### src/rtl/decoder_3x8_pulse.sv
// rtl/decoder_3x8_pulse.sv - registered 3-to-8 decoder with timed one-hot pulse, gap and sticky served mask
//
// Ports:
//   clk         in   1  rising-edge clock
//   rst         in   1  asynchronous active-high reset
//   E           in   1  active-low enable (1 = disabled, truncates any pulse)
//   code        in   3  index to decode
//   code_valid  in   1  code is presented this cycle
//   code_ready  out  1  block accepts a code this cycle (IDLE, enabled, not in reset)
//   Y           out  8  registered one-hot output, held HOLD_CYCLES cycles per accept
//   done        out  1  high on the last cycle Y is asserted
//   served      out  8  sticky mask of accepted indices
//   clr         in   1  synchronous clear of served (a same-edge accept wins)

module decoder_3x8_pulse #(
  parameter int HOLD_CYCLES = 4,
  parameter int GAP_CYCLES  = 1
) (
  input  logic       clk,
  input  logic       rst,
  input  logic       E,
  input  logic [2:0] code,
  input  logic       code_valid,
  output logic       code_ready,
  output logic [7:0] Y,
  output logic       done,
  output logic [7:0] served,
  input  logic       clr
);

  localparam logic [1:0] ST_IDLE  = 2'd0;
  localparam logic [1:0] ST_DRIVE = 2'd1;
  localparam logic [1:0] ST_GAP   = 2'd2;

  // Reload values for the shared down-counter; a zero gap never enters GAP,
  // so its reload is unused and simply kept in range.
  localparam logic [7:0] HOLD_RELOAD = 8'(HOLD_CYCLES - 1);
  localparam logic [7:0] GAP_RELOAD  = (GAP_CYCLES == 0) ? 8'd0 : 8'(GAP_CYCLES - 1);

  logic [1:0] state_q, state_d;
  logic [7:0] cnt_q, cnt_d;
  logic [7:0] y_q, y_d;
  logic [7:0] served_q, served_d;
  logic       accept;
  logic       cnt_zero;

  assign code_ready = (state_q == ST_IDLE) & ~E & ~rst;
  assign accept     = code_valid & code_ready;
  assign cnt_zero   = (cnt_q == 8'd0);

  // Gated by E so a disable in the final DRIVE cycle never reports completion.
  assign done   = (state_q == ST_DRIVE) & cnt_zero & ~E;
  assign Y      = y_q;
  assign served = served_q;

  always_comb begin
    state_d = state_q;
    cnt_d   = cnt_q;
    y_d     = y_q;

    if (E) begin
      state_d = ST_IDLE;
      cnt_d   = 8'd0;
      y_d     = 8'h00;
    end else begin
      case (state_q)
        ST_IDLE: begin
          if (accept) begin
            state_d = ST_DRIVE;
            cnt_d   = HOLD_RELOAD;
            y_d     = 8'h01 << code;
          end
        end
        ST_DRIVE: begin
          if (!cnt_zero) begin
            cnt_d = cnt_q - 8'd1;
          end else begin
            y_d = 8'h00;
            if (GAP_CYCLES == 0) begin
              state_d = ST_IDLE;
              cnt_d   = 8'd0;
            end else begin
              state_d = ST_GAP;
              cnt_d   = GAP_RELOAD;
            end
          end
        end
        ST_GAP: begin
          if (cnt_zero) begin
            state_d = ST_IDLE;
          end else begin
            cnt_d = cnt_q - 8'd1;
          end
        end
        default: begin
          state_d = ST_IDLE;
          cnt_d   = 8'd0;
          y_d     = 8'h00;
        end
      endcase
    end
  end

  // Clear first, then the accept bit, so a set on the clearing edge survives.
  always_comb begin
    served_d = served_q;
    if (clr) begin
      served_d = 8'h00;
    end
    if (accept) begin
      served_d[code] = 1'b1;
    end
  end

  always_ff @(posedge clk or posedge rst) begin
    if (rst) begin
      state_q  <= ST_IDLE;
      cnt_q    <= 8'd0;
      y_q      <= 8'h00;
      served_q <= 8'h00;
    end else begin
      state_q  <= state_d;
      cnt_q    <= cnt_d;
      y_q      <= y_d;
      served_q <= served_d;
    end
  end

endmodule

### config.mk
export PLATFORM = asap7
export DESIGN_NAME = decoder_3x8_pulse
export DESIGN_NICKNAME = d
export VERILOG_FILES = /design/src/rtl/decoder_3x8_pulse.sv
export SDC_FILE = /design/constraint.sdc
export NUM_CORES = 1
export LEC_CHECK = 0
export BUFFER_PORTS_ARGS = -buffer_cell BUFx2_ASAP7_75t_R
export CORE_MARGIN = 2
export CORE_UTILIZATION = 39
export CORNER = TC
export DETAILED_ROUTE_END_ITERATION = 12
export PLACE_DENSITY_LB_ADDON = 0.05
export RECOVER_POWER = 100
export SKIP_CTS_REPAIR_TIMING = 1
export SLEW_MARGIN = 0
export SYNTH_ARGS = -nofsm -noshare
export SYNTH_HDL_FRONTEND = slang
export SYNTH_SLANG_ARGS = --single-unit
export TNS_END_PERCENT = 50
### constraint.sdc
# times in ps, capacitances in fF
create_clock -name clk -period 470 [get_ports clk]
set_clock_uncertainty 10 [all_clocks]
set_input_delay 70.5 -clock clk [delete_from_list [all_inputs] [get_ports clk]]
set_output_delay 70.5 -clock clk [all_outputs]
set_load 1 [all_outputs]
==> After elaboration in Yosys (flattened, before gate mapping) <==
Index checks and enable logic that the tools add are counted.
{ "word_totals": {"register_bits": 26, "inputBits": 8, "wordCells": 47} }
{ "op_classes": {"addsub": 1, "n_lt_le_gt_ge": 2, "n_eq_ne": 7, "shift": 1, "n_mux": 18, "bitwise": 8, "n_reduce_logical": 6} }
{ "ops": {"columns": ["cell", "n"], "rows": [
  ["8-bit 2-to-1 mux", 9],
  ["8-bit case mux with 3 select lines", 2],
  ["3-bit != test (second input constant)", 4],
  ["8-bit logical NOT", 1],
  ["2-bit 2-to-1 mux", 4],
  ["8-bit bitwise OR", 1],
  ["1-bit by 3-bit << shifter with 8-bit output (first input constant)", 1],
  ["8-bit by 1-bit subtractor with 8-bit output (second input constant)", 1],
  ["2-bit case mux with 3 select lines", 1],
  ["3-bit AND reduction", 2],
  ["1-bit bitwise AND", 5],
  ["3-bit by 4-bit < comparator with 1-bit output (second input constant)", 1],
  ["1-bit demux with 3-bit select", 1],
  ["3-bit by 1-bit greater-or-equal comparator with 1-bit output (second input constant)", 1],
  ["2-bit by 1-bit equality test with 1-bit output (second input constant)", 1],
  ["2-bit equality test (second input constant)", 1],
  ["2-bit logical NOT", 1],
  ["2-bit != test (second input constant)", 1],
  ["1-bit NOT", 2],
  ["2-bit AND reduction", 1],
  ["1-bit logical AND", 1],
  ["1-bit 2-to-1 mux", 1]
]} }

==> Longest topological paths before layout <==
Gate-level depths: netlist of the first run.
{ "logic_depth": {"word_depth": 7, "ltp_mapped": 5} }

==> Worst setup path before layout of the first run <==
No wires, ideal clock.
{ "synth_path": {"path_type": "input to register", "start": "input port rst", "end": "register cnt_q[7]", "arrival_ps": 279.5, "t_required_ps": 451.5, "setup_slack_ps": 172.0, "path_stages": 4, "cell_sequence": "INVx2 > AOI211x1 > OR3x2 > OA211x2"} }
{ "synth_via": {"elab_chain_cells": 5} }
{ "synth_rtl": {"columns": ["element", "line_no", "source"], "rows": [
  ["from (decl)", "20", "input logic rst,"],
  ["1-bit NOT", "47", "assign code_ready = (state_q == ST_IDLE) & ~E & ~rst;"],
  ["1-bit bitwise AND", "47", null],
  ["1-bit bitwise AND", "48", "assign accept = code_valid & code_ready;"],
  ["3-bit != test (no source line)", null, null],
  ["2-bit AND reduction (no source line)", null, null],
  ["to (signal assigned)", "123", "cnt_q <= cnt_d;"],
  ["to (decl)", "41", "logic [7:0] cnt_q, cnt_d;"]
]} }
No other way between the ends.
A chain may end at the register's enable or synchronous reset.

==> Final worst setup path of the first run <==
{ "layout_path": {"start": "register cnt_q[0]", "end": "output port done"} }
{ "layout_via": {"elab_chain_cells": 3} }
{ "layout_rtl": {"columns": ["element", "line_no", "source"], "rows": [
  ["8-bit logical NOT", "49", "assign cnt_zero = (cnt_q == 8'd0);"],
  ["1-bit bitwise AND (2 in series)", "52", "assign done = (state_q == ST_DRIVE) & cnt_zero & ~E;"],
  ["to (decl)", "26", "output logic done,"]
]} }
No other way between the ends.

==> results of run 1 <==
## stage by stage
stage          instance area (µm²)  setup WS (ps)  hold WS (ps)  power [mW]  instances
2_1_floorplan                 22.7            172          44.8       0.192        172
3_3_place_gp                  25.4            125          46.0       0.197        243
3_5_place_dp                  25.4            117          46.7       0.199        243
4_1_cts                       25.7           80.0          22.6       0.227        247
5_1_grt                       25.6           68.1          20.7       0.235        247
6_report                      25.6           80.9          24.0       0.225        247
## state kept, by name, summed over array words and instances (netlist names)
signal   cells
served       8
state_q      2
Y            8
cnt_q        8
## report_power, final
group          leakage [nW]  internal (mW)  total, mW  switching [mW]
sequential             3.79         0.0586     0.0768          0.0182
clock                 0.281        0.00760     0.0288          0.0212
combinational          12.5         0.0555      0.119          0.0636
total                  16.5          0.122      0.225           0.103
## layer usage
layer	part of all wire	vias to the layer above
M7	0	-
M6	0	0
M5	0.030	0
M4	0.077	17
M3	0.48	82
M2	0.40	835
M1	-	578
## worst max path at each step
stage                                 to  cells after the start                  from  slack (ps)
global route                        done                      4  cnt_q[0]$_DFFE_PP0P_          68
finish                              done                      4  cnt_q[0]$_DFFE_PP0P_          81
floorplan           cnt_q[7]$_DFFE_PP0P_                      4                   rst         172
CTS                                 done                      4  cnt_q[0]$_DFFE_PP0P_          80
detailed placement  cnt_q[7]$_DFFE_PP0P_                      5                   rst         117
global placement    cnt_q[7]$_DFFE_PP0P_                      5                   rst         125
## kinds of logic after synthesis
group / Yosys count / synth area share
flops: 26 / 0.456
simple gates: 43 / 0.196
compound gates: 40 / 0.242
xor+xnor: 2 / 0.0148
buf+inv: 35 / 0.0896
other cells: 1 / 0.00202
## final cells by class
type | count | area [µm²]
Clock buffer | 3 | 0.219
Clock inverter | 1 | 0.0729
Fill cell | 276 | 25.9
Inverter | 29 | 1.27
Multi-Input combinational cell | 85 | 9.72
Sequential cell | 26 | 9.86
Tap cell | 52 | 1.52
Tie cell | 26 | 1.14
Timing Repair Buffer | 25 | 1.82
## cells in the final DEF (no fill, tap or decap), drive strengths merged, types with 2 or more instances in the layout
cell type and n:
AO32 2, BUF 28, OA21 7, AND4 6, OA31 2, INV 30, DFFASRHQN 26, OR3 9
OAI22 4, OAI21 10, OR2 2, OA211 2, AND2 3, OR5 4, AND3 8, TIEHI 26
AOI21 5, NAND2 8, AO21 3, AOI211 2
==> flow_summary.json, run 1 <==
{
  "run_status": "finished clean",
  "drcViolationCount": 0,
  "crit_required_ps": 390,
  "setup_viol": 0,
  "clock-sinks": 26,
  "die_w_um": 11.4,
  "synth_area_leader_cell": "DFFASRHQNx1",
  "num_io_pins": 26,
  "crit_type": "reg -> out",
  "cp_num_buf_inv": 1,
  "synth_area_um2": 21.6,
  "coreArea_um2": 51.6,
  "reg2reg_depth": 4,
  "wl_um": 431,
  "routedWlPerCell_um": 1.74,
  "die_area_um2": 131,
  "final_net_count": 204,
  "vias": 1512,
  "vdd_ir_drop_max_v": 0.00169,
  "cts-root-buf": "BUFx2",
  "track_usage": 0.0402,
  "synthTopCellsByArea": "DFFASRHQNx1 (46%), INVx1 (5.7%), OAI21x1 (5.4%)",
  "dp_hpwl_um": 336,
  "slew_viol_final": 0,
  "synth-seq-cells": 26,
  "grt_busiest_layer": "M2",
  "synth_top_area_frac": 0.456,
  "grt_first_pass_wirelength_um": 703,
  "grt_use_m4": 0.0134,
  "grt_overflow": 0,
  "tightest_slew_ps": 258,
  "rsz0062_at_grt": "no",
  "endpoint_kind": "primary output",
  "ff2ff_setup_slack_ps": 146,
  "tns_ps": 0,
  "wl_m4_um": 33,
  "yosysSeqAreaShare": 0.456,
  "synth.most_common_cell": "INVx1",
  "wl_m2_um": 174,
  "maxSlewHeadroom": 0.195,
  "regToRegStartpoint": "cnt_q[0]$_DFFE_PP0P_",
  "crit_family": "simple AND/OR/NAND/NOR gates",
  "fin_util": 0.497,
  "cts_max_path_buffers": 2,
  "gp_congestion": 0.553,
  "avgSynthCellArea_um2": 0.147,
  "die_y_um": 11.4,
  "htree_num_levels": 1,
  "grt_max_degree": 31,
  "cts_tree": "done",
  "firstDrtPassIters": 2,
  "ant_nets": 0,
  "cp.arrival_ps": 309,
  "ys_types": 35,
  "vias_per_cell": 6.12,
  "n_antenna_cell": 0,
  "clk_pin_slew_worst_paths_ps": 47,
  "power_density_nw_per_um2": 8770,
  "num_rows": 26,
  "holdPathStages": 2,
  "crit_chain": "AND4x1 -> AND2x2 -> AND4x1 -> BUFx2",
  "p_leak_nw": 16.5,
  "cp-start-kind": "flip-flop",
  "period_share": 0.828,
  "maxCapViolations": 0,
  "crit_path_max_incr_delay_ps": 91,
  "syn-instance-count": 147,
  "cpMostUsedCell": "AND4x1",
  "m2_usage": 0.0933,
  "syn2layout_area_growth_pct": 18.4,
  "clk_latency_ps": 52,
  "max_freq_ghz": 2.57,
  "wl_m3_um": 209,
  "m3_usage": 0.0766,
  "min_to": "state_q[1]$_DFFE_PP0P_",
  "drive_gt1_frac": 0.262,
  "ys_async_sr_fraction": 1.00,
  "netlist_top_cells_count": "INVx1 (28), DFFASRHQNx1 (26), OAI21x1 (10)",
  "min-delay-start": "E",
  "hold_viol_final": 0,
  "ys_warn_count": 1,
  "drtIter0Drc": 41,
  "start_util": 0.420,
  "r2r_end": "cnt_q[7]$_DFFE_PP0P_",
  "slowest_stage": "DFFASRHQNx1",
  "cp_max_fo": 11,
  "ys.flop_type": "DFFASRHQNx1",
  "portBuffers": 25,
  "worst_hold_path_type": "in -> reg",
  "cts_made_buffers": 3,
  "min_period_ps": 389,
  "first_global_vias": 1404
}
Note: power is estimated with default switching activity, not from simulation.
==> run 2, diff against run 1 <==
==> constraint.sdc (replaced) <==
# times in ps, capacitances in fF
create_clock -name clk -period 400 [get_ports clk]
set_clock_uncertainty 10 [all_clocks]
set_input_delay 60 -clock clk [delete_from_list [all_inputs] [get_ports clk]]
set_output_delay 60 -clock clk [all_outputs]
set_load 1 [all_outputs]
==> flow_summary.json, run 2 (same netlist as run 1, synthesis figures left out) <==
{
  "gp_congestion": 0.543,
  "crit_chain": "AND4x1 -> AND2x2 -> AND4x1 -> BUFx2",
  "hold_viol_final": 0,
  "maxSlewHeadroom": 0.610,
  "num_rows": 26,
  "cts_made_buffers": 3,
  "instances_no_fill": 248,
  "worst_hold_path_type": "in -> reg",
  "crit_required_ps": 330,
  "die_area_um2": 131,
  "cp_num_buf_inv": 1,
  "clk_pin_slew_worst_paths_ps": 44,
  "crit_family": "simple AND/OR/NAND/NOR gates",
  "holdPathStages": 2,
  "firstDrtPassIters": 2,
  "cpMostUsedCell": "AND4x1",
  "clock-sinks": 26,
  "slew_viol_final": 0,
  "coreArea_um2": 51.6,
  "crit_type": "reg -> out",
  "tns_ps": 0,
  "track_usage": 0.0404,
  "drtIter0Drc": 87,
  "dp_cells": 244,
  "dp_hpwl_um": 336,
  "slowest_stage": "DFFASRHQNx1",
  "grt_max_degree": 30,
  "cp_max_fo": 11,
  "ant_nets": 0,
  "setup_viol": 0,
  "start_util": 0.420,
  "die_y_um": 11.4,
  "ff2ff_setup_slack_ps": 81,
  "rsz0062_at_grt": "no",
  "grt_overflow": 0,
  "num_io_pins": 26,
  "r2r_end": "cnt_q[7]$_DFFE_PP0P_",
  "vdd_ir_drop_max_v": 0.00269,
  "htree_num_levels": 1,
  "clk_latency_ps": 50,
  "cts-root-buf": "BUFx2",
  "cts_tree": "done",
  "crit_path_max_incr_delay_ps": 89,
  "syn2layout_area_growth_pct": 18.7,
  "run_status": "finished clean",
  "final_cell_mix": "INVx1 (29), BUFx2 (29), DFFASRHQNx1 (26), TIEHIx1 (26), OAI21x1 (10)",
  "min-delay-start": "E",
  "min_period_ps": 370,
  "drive_gt1_frac": 0.265,
  "reg2reg_depth": 4,
  "final_net_count": 205,
  "wl_um": 429,
  "regToRegStartpoint": "cnt_q[0]$_DFFE_PP0P_",
  "cp-start-kind": "flip-flop",
  "tightest_slew_ps": 125,
  "power_density_nw_per_um2": 10200,
  "drcViolationCount": 0,
  "die_w_um": 11.4,
  "vias_per_cell": 6.01,
  "grt_first_pass_wirelength_um": 707,
  "maxCapViolations": 0,
  "n_antenna_cell": 0,
  "endpoint_kind": "primary output",
  "cts_max_path_buffers": 2,
  "period_share": 0.926,
  "cp.arrival_ps": 300,
  "routedWlPerCell_um": 1.73,
  "vias": 1491,
  "max_freq_ghz": 2.70,
  "portBuffers": 25,
  "first_global_vias": 1415,
  "p_leak_nw": 16.6,
  "min_to": "state_q[1]$_DFFE_PP0P_"
}
## run 2: cell types whose count changed in the layout (fill, tap and decap cells not counted), sizes merged
cell,delta
BUF,+1
## run 2: per-layer routing
metal	GRT usage	wire [µm]
M2	0.0943	172
M3	0.0757	204
M4	0.0158	38
M5	0.0107	12
M6	0	0
M7	0	0
## run 2: where the power goes
group          internal (mW)  total, mW  switching (mW)
clock network        0.00892     0.0335          0.0246
registers             0.0688     0.0897          0.0209
logic                 0.0653      0.139          0.0741
total                  0.143      0.263           0.120
## run 2: worst max-delay path by stage
stage / start / end / slack [ps] / cells after the start
floorplan: rst / cnt_q[7]$_DFFE_PP0P_ / 112 / 4
global placement: cnt_q[0]$_DFFE_PP0P_ / cnt_q[7]$_DFFE_PP0P_ / 94 / 4
detailed placement: cnt_q[0]$_DFFE_PP0P_ / cnt_q[7]$_DFFE_PP0P_ / 89 / 4
CTS: cnt_q[0]$_DFFE_PP0P_ / done / 28 / 4
global route: cnt_q[0]$_DFFE_PP0P_ / done / 19 / 4
finish: cnt_q[0]$_DFFE_PP0P_ / done / 30 / 4
## run 2: worst reg2reg max path: stages, from the launching register on
cell	delay, ps
DFFASRHQNx1	89
AND4x1	75
AOI211x1	45
OR3x1	53
OA211x2	49
## run 2: area by class of cell
class / instances / area (µm²)
repair buffers: 26 / 1.90
tie cells: 26 / 1.14
well taps: 52 / 1.52
fillers: 291 / 25.9
clock buffers: 3 / 0.219
clock inverters: 1 / 0.0729
flip-flops and latches: 26 / 9.86
multi-input cells: 85 / 9.72
inverters: 29 / 1.27
## run 2: per-stage QoR
stage          power (mW)  setup slack, ps  hold WS [ps]  utilization  instance area, µm²
6_report            0.263             29.7          15.7        0.498                25.7
5_1_grt             0.274             19.0          13.4        0.498                25.7
4_1_cts             0.265             27.9          13.8        0.500                25.8
3_5_place_dp        0.233             89.3          47.1        0.495                25.5
3_3_place_gp        0.232             93.6          46.0        0.495                25.5
2_1_floorplan       0.225              112          44.8            -                22.7
==> run 3, diff against run 2 <==
--- a/config.mk
+++ b/config.mk
@@ -10,7 +10,7 @@
 export CORE_UTILIZATION = 39
 export CORNER = TC
 export DETAILED_ROUTE_END_ITERATION = 12
-export PLACE_DENSITY_LB_ADDON = 0.05
+export PLACE_DENSITY = 0.59
 export RECOVER_POWER = 100
 export SKIP_CTS_REPAIR_TIMING = 1
 export SLEW_MARGIN = 0
==> flow_summary.json, run 3 (same netlist as run 1, synthesis figures left out) <==
{
  "crit_chain": "AND4x1 -> AND2x2 -> AND4x1 -> BUFx2",
  "fin_util": 0.502,
  "rsz0062_at_grt": "no",
  "slew_viol_final": 0,
  "fin_total_pwr_mw": 0.268,
  "slowest_stage": "DFFASRHQNx1",
  "coreArea_um2": 51.6,
  "start_util": 0.420,
  "gp_congestion": 0.520,
  "p_leak_nw": 16.8,
  "htree_num_levels": 1,
  "vdd_ir_drop_max_v": 0.00280,
  "seqPwrFrac": 0.334,
  "grt_overflow": 0,
  "crit_type": "reg -> out",
  "pwr-share-comb": 0.522,
  "fillers": 281,
  "die_y_um": 11.4,
  "clock_power_share": 0.144,
  "mostFrequentLayoutCell": "BUFx2",
  "grt_max_degree": 23,
  "whs_ps": 13.0,
  "n_antenna_cell": 0,
  "endpoint_kind": "primary output",
  "routedWlPerCell_um": 1.70,
  "clock-sinks": 26,
  "cts_made_buffers": 3,
  "register_area_um2": 9.86,
  "multi_input_area_um2": 9.72,
  "cts-root-buf": "BUFx2",
  "preCtsSetupSlack_ps": 92.2,
  "cp-start-kind": "flip-flop",
  "drtIter0Drc": 55,
  "num_io_pins": 26,
  "fin_ws_ps": 30.8,
  "crit_path_max_incr_delay_ps": 89,
  "portBuffers": 25,
  "maxCapViolations": 0,
  "drcViolationCount": 0,
  "syn2layout_area_growth_pct": 19.5,
  "firstDrtPassIters": 2,
  "cts_max_path_buffers": 2,
  "clk_pin_slew_worst_paths_ps": 46,
  "vias_per_cell": 5.97,
  "hold_viol_final": 0,
  "power_density_nw_per_um2": 10400,
  "min_period_ps": 369,
  "num_rows": 26,
  "final_net_count": 206,
  "setup_viol": 0,
  "max_freq_ghz": 2.71,
  "worst_hold_path_type": "in -> reg",
  "reg2reg_depth": 4,
  "cpMostUsedCell": "AND4x1",
  "first_global_vias": 1430,
  "p_int_mw": 0.150,
  "die_area_um2": 131,
  "die_w_um": 11.4,
  "dp_hpwl_um": 341,
  "maxSlewHeadroom": 0.674,
  "crit_required_ps": 330,
  "swShare": 0.439,
  "tns_ps": 0,
  "cp_max_fo": 11,
  "clk_latency_ps": 52,
  "period_share": 0.923,
  "holdPathStages": 2,
  "run_status": "finished clean",
  "cp.arrival_ps": 299,
  "final_cell_mix": "BUFx2 (30), INVx1 (29), DFFASRHQNx1 (26), TIEHIx1 (26), OAI21x1 (10)",
  "cts_tree": "done",
  "grt_first_pass_wirelength_um": 676,
  "wl_um": 424,
  "vias": 1487,
  "p_sw_mw": 0.118,
  "drive_gt1_frac": 0.269,
  "tightest_slew_ps": 104,
  "track_usage": 0.0384,
  "ant_nets": 0
}
[run 3: cell count changes in the layout (fill, tap and decap cells not counted), sizes merged]
cell / change
BUF: +2
INV: -1
[run 3: power groups by stage]
stage | combinational [mW] | clock [mW] | sequential, mW
after floorplan | 0.143 | 0 | 0.0827
after global placement | 0.140 | 0 | 0.0920
after detailed placement | 0.141 | 0 | 0.0922
after CTS | 0.141 | 0.0400 | 0.0903
after global routing | 0.146 | 0.0417 | 0.0910
final | 0.140 | 0.0386 | 0.0896
[run 3: layer usage]
| metal | wire [µm] | track usage | up-vias |
|---|---|---|---|
| M6 | 0 | 0 | 0 |
| M4 | 24 | 0.00925 | 15 |
| M2 | 169 | 0.0838 | 824 |
| M3 | 217 | 0.0807 | 66 |
| M7 | 0 | 0 | - |
| M1 | - | - | 582 |
| M5 | 12 | 0.0113 | 0 |
[run 3: path summary, 6_finish.rpt]
kind / startpoint / end / slack [ps]
max: cnt_q[0]$_DFFE_PP0P_ / done / 31
min: E / state_q[1]$_DFFE_PP0P_ / 13
max reg2reg: state_q[1]$_DFFE_PP0P_ / cnt_q[7]$_DFFE_PP0P_ / 76
min reg2reg: Y[0]$_DFFE_PP0P_ / Y[0]$_DFFE_PP0P_ / 44
max in group asynchronous: rst / cnt_q[5]$_DFFE_PP0P_ / 251
min in group asynchronous: rst / cnt_q[0]$_DFFE_PP0P_ / 25
[run 3: through the flow]
| step | std cells | cell area [µm²] |
|---|---|---|
| finish | 249 | 25.9 |
| global route | 249 | 25.9 |
| CTS | 248 | 25.9 |
| detailed placement | 244 | 25.5 |
| global placement | 244 | 25.5 |
| floorplan | 172 | 22.7 |
[run 3: worst max-delay path: cells and delay by family (launching register included)]
kind | cells | cell delay, ps
buf+inv | 1 | 20
flops | 1 | 89
simple gates | 3 | 138
[run 3: cell type report]
type,count,area share
well taps,52,0.0586
tie cells,26,0.0440
inverters,29,0.0490
clock buffers,4,0.0152
repair buffers,27,0.0761
multi-input cells,85,0.376
flip-flops and latches,26,0.381
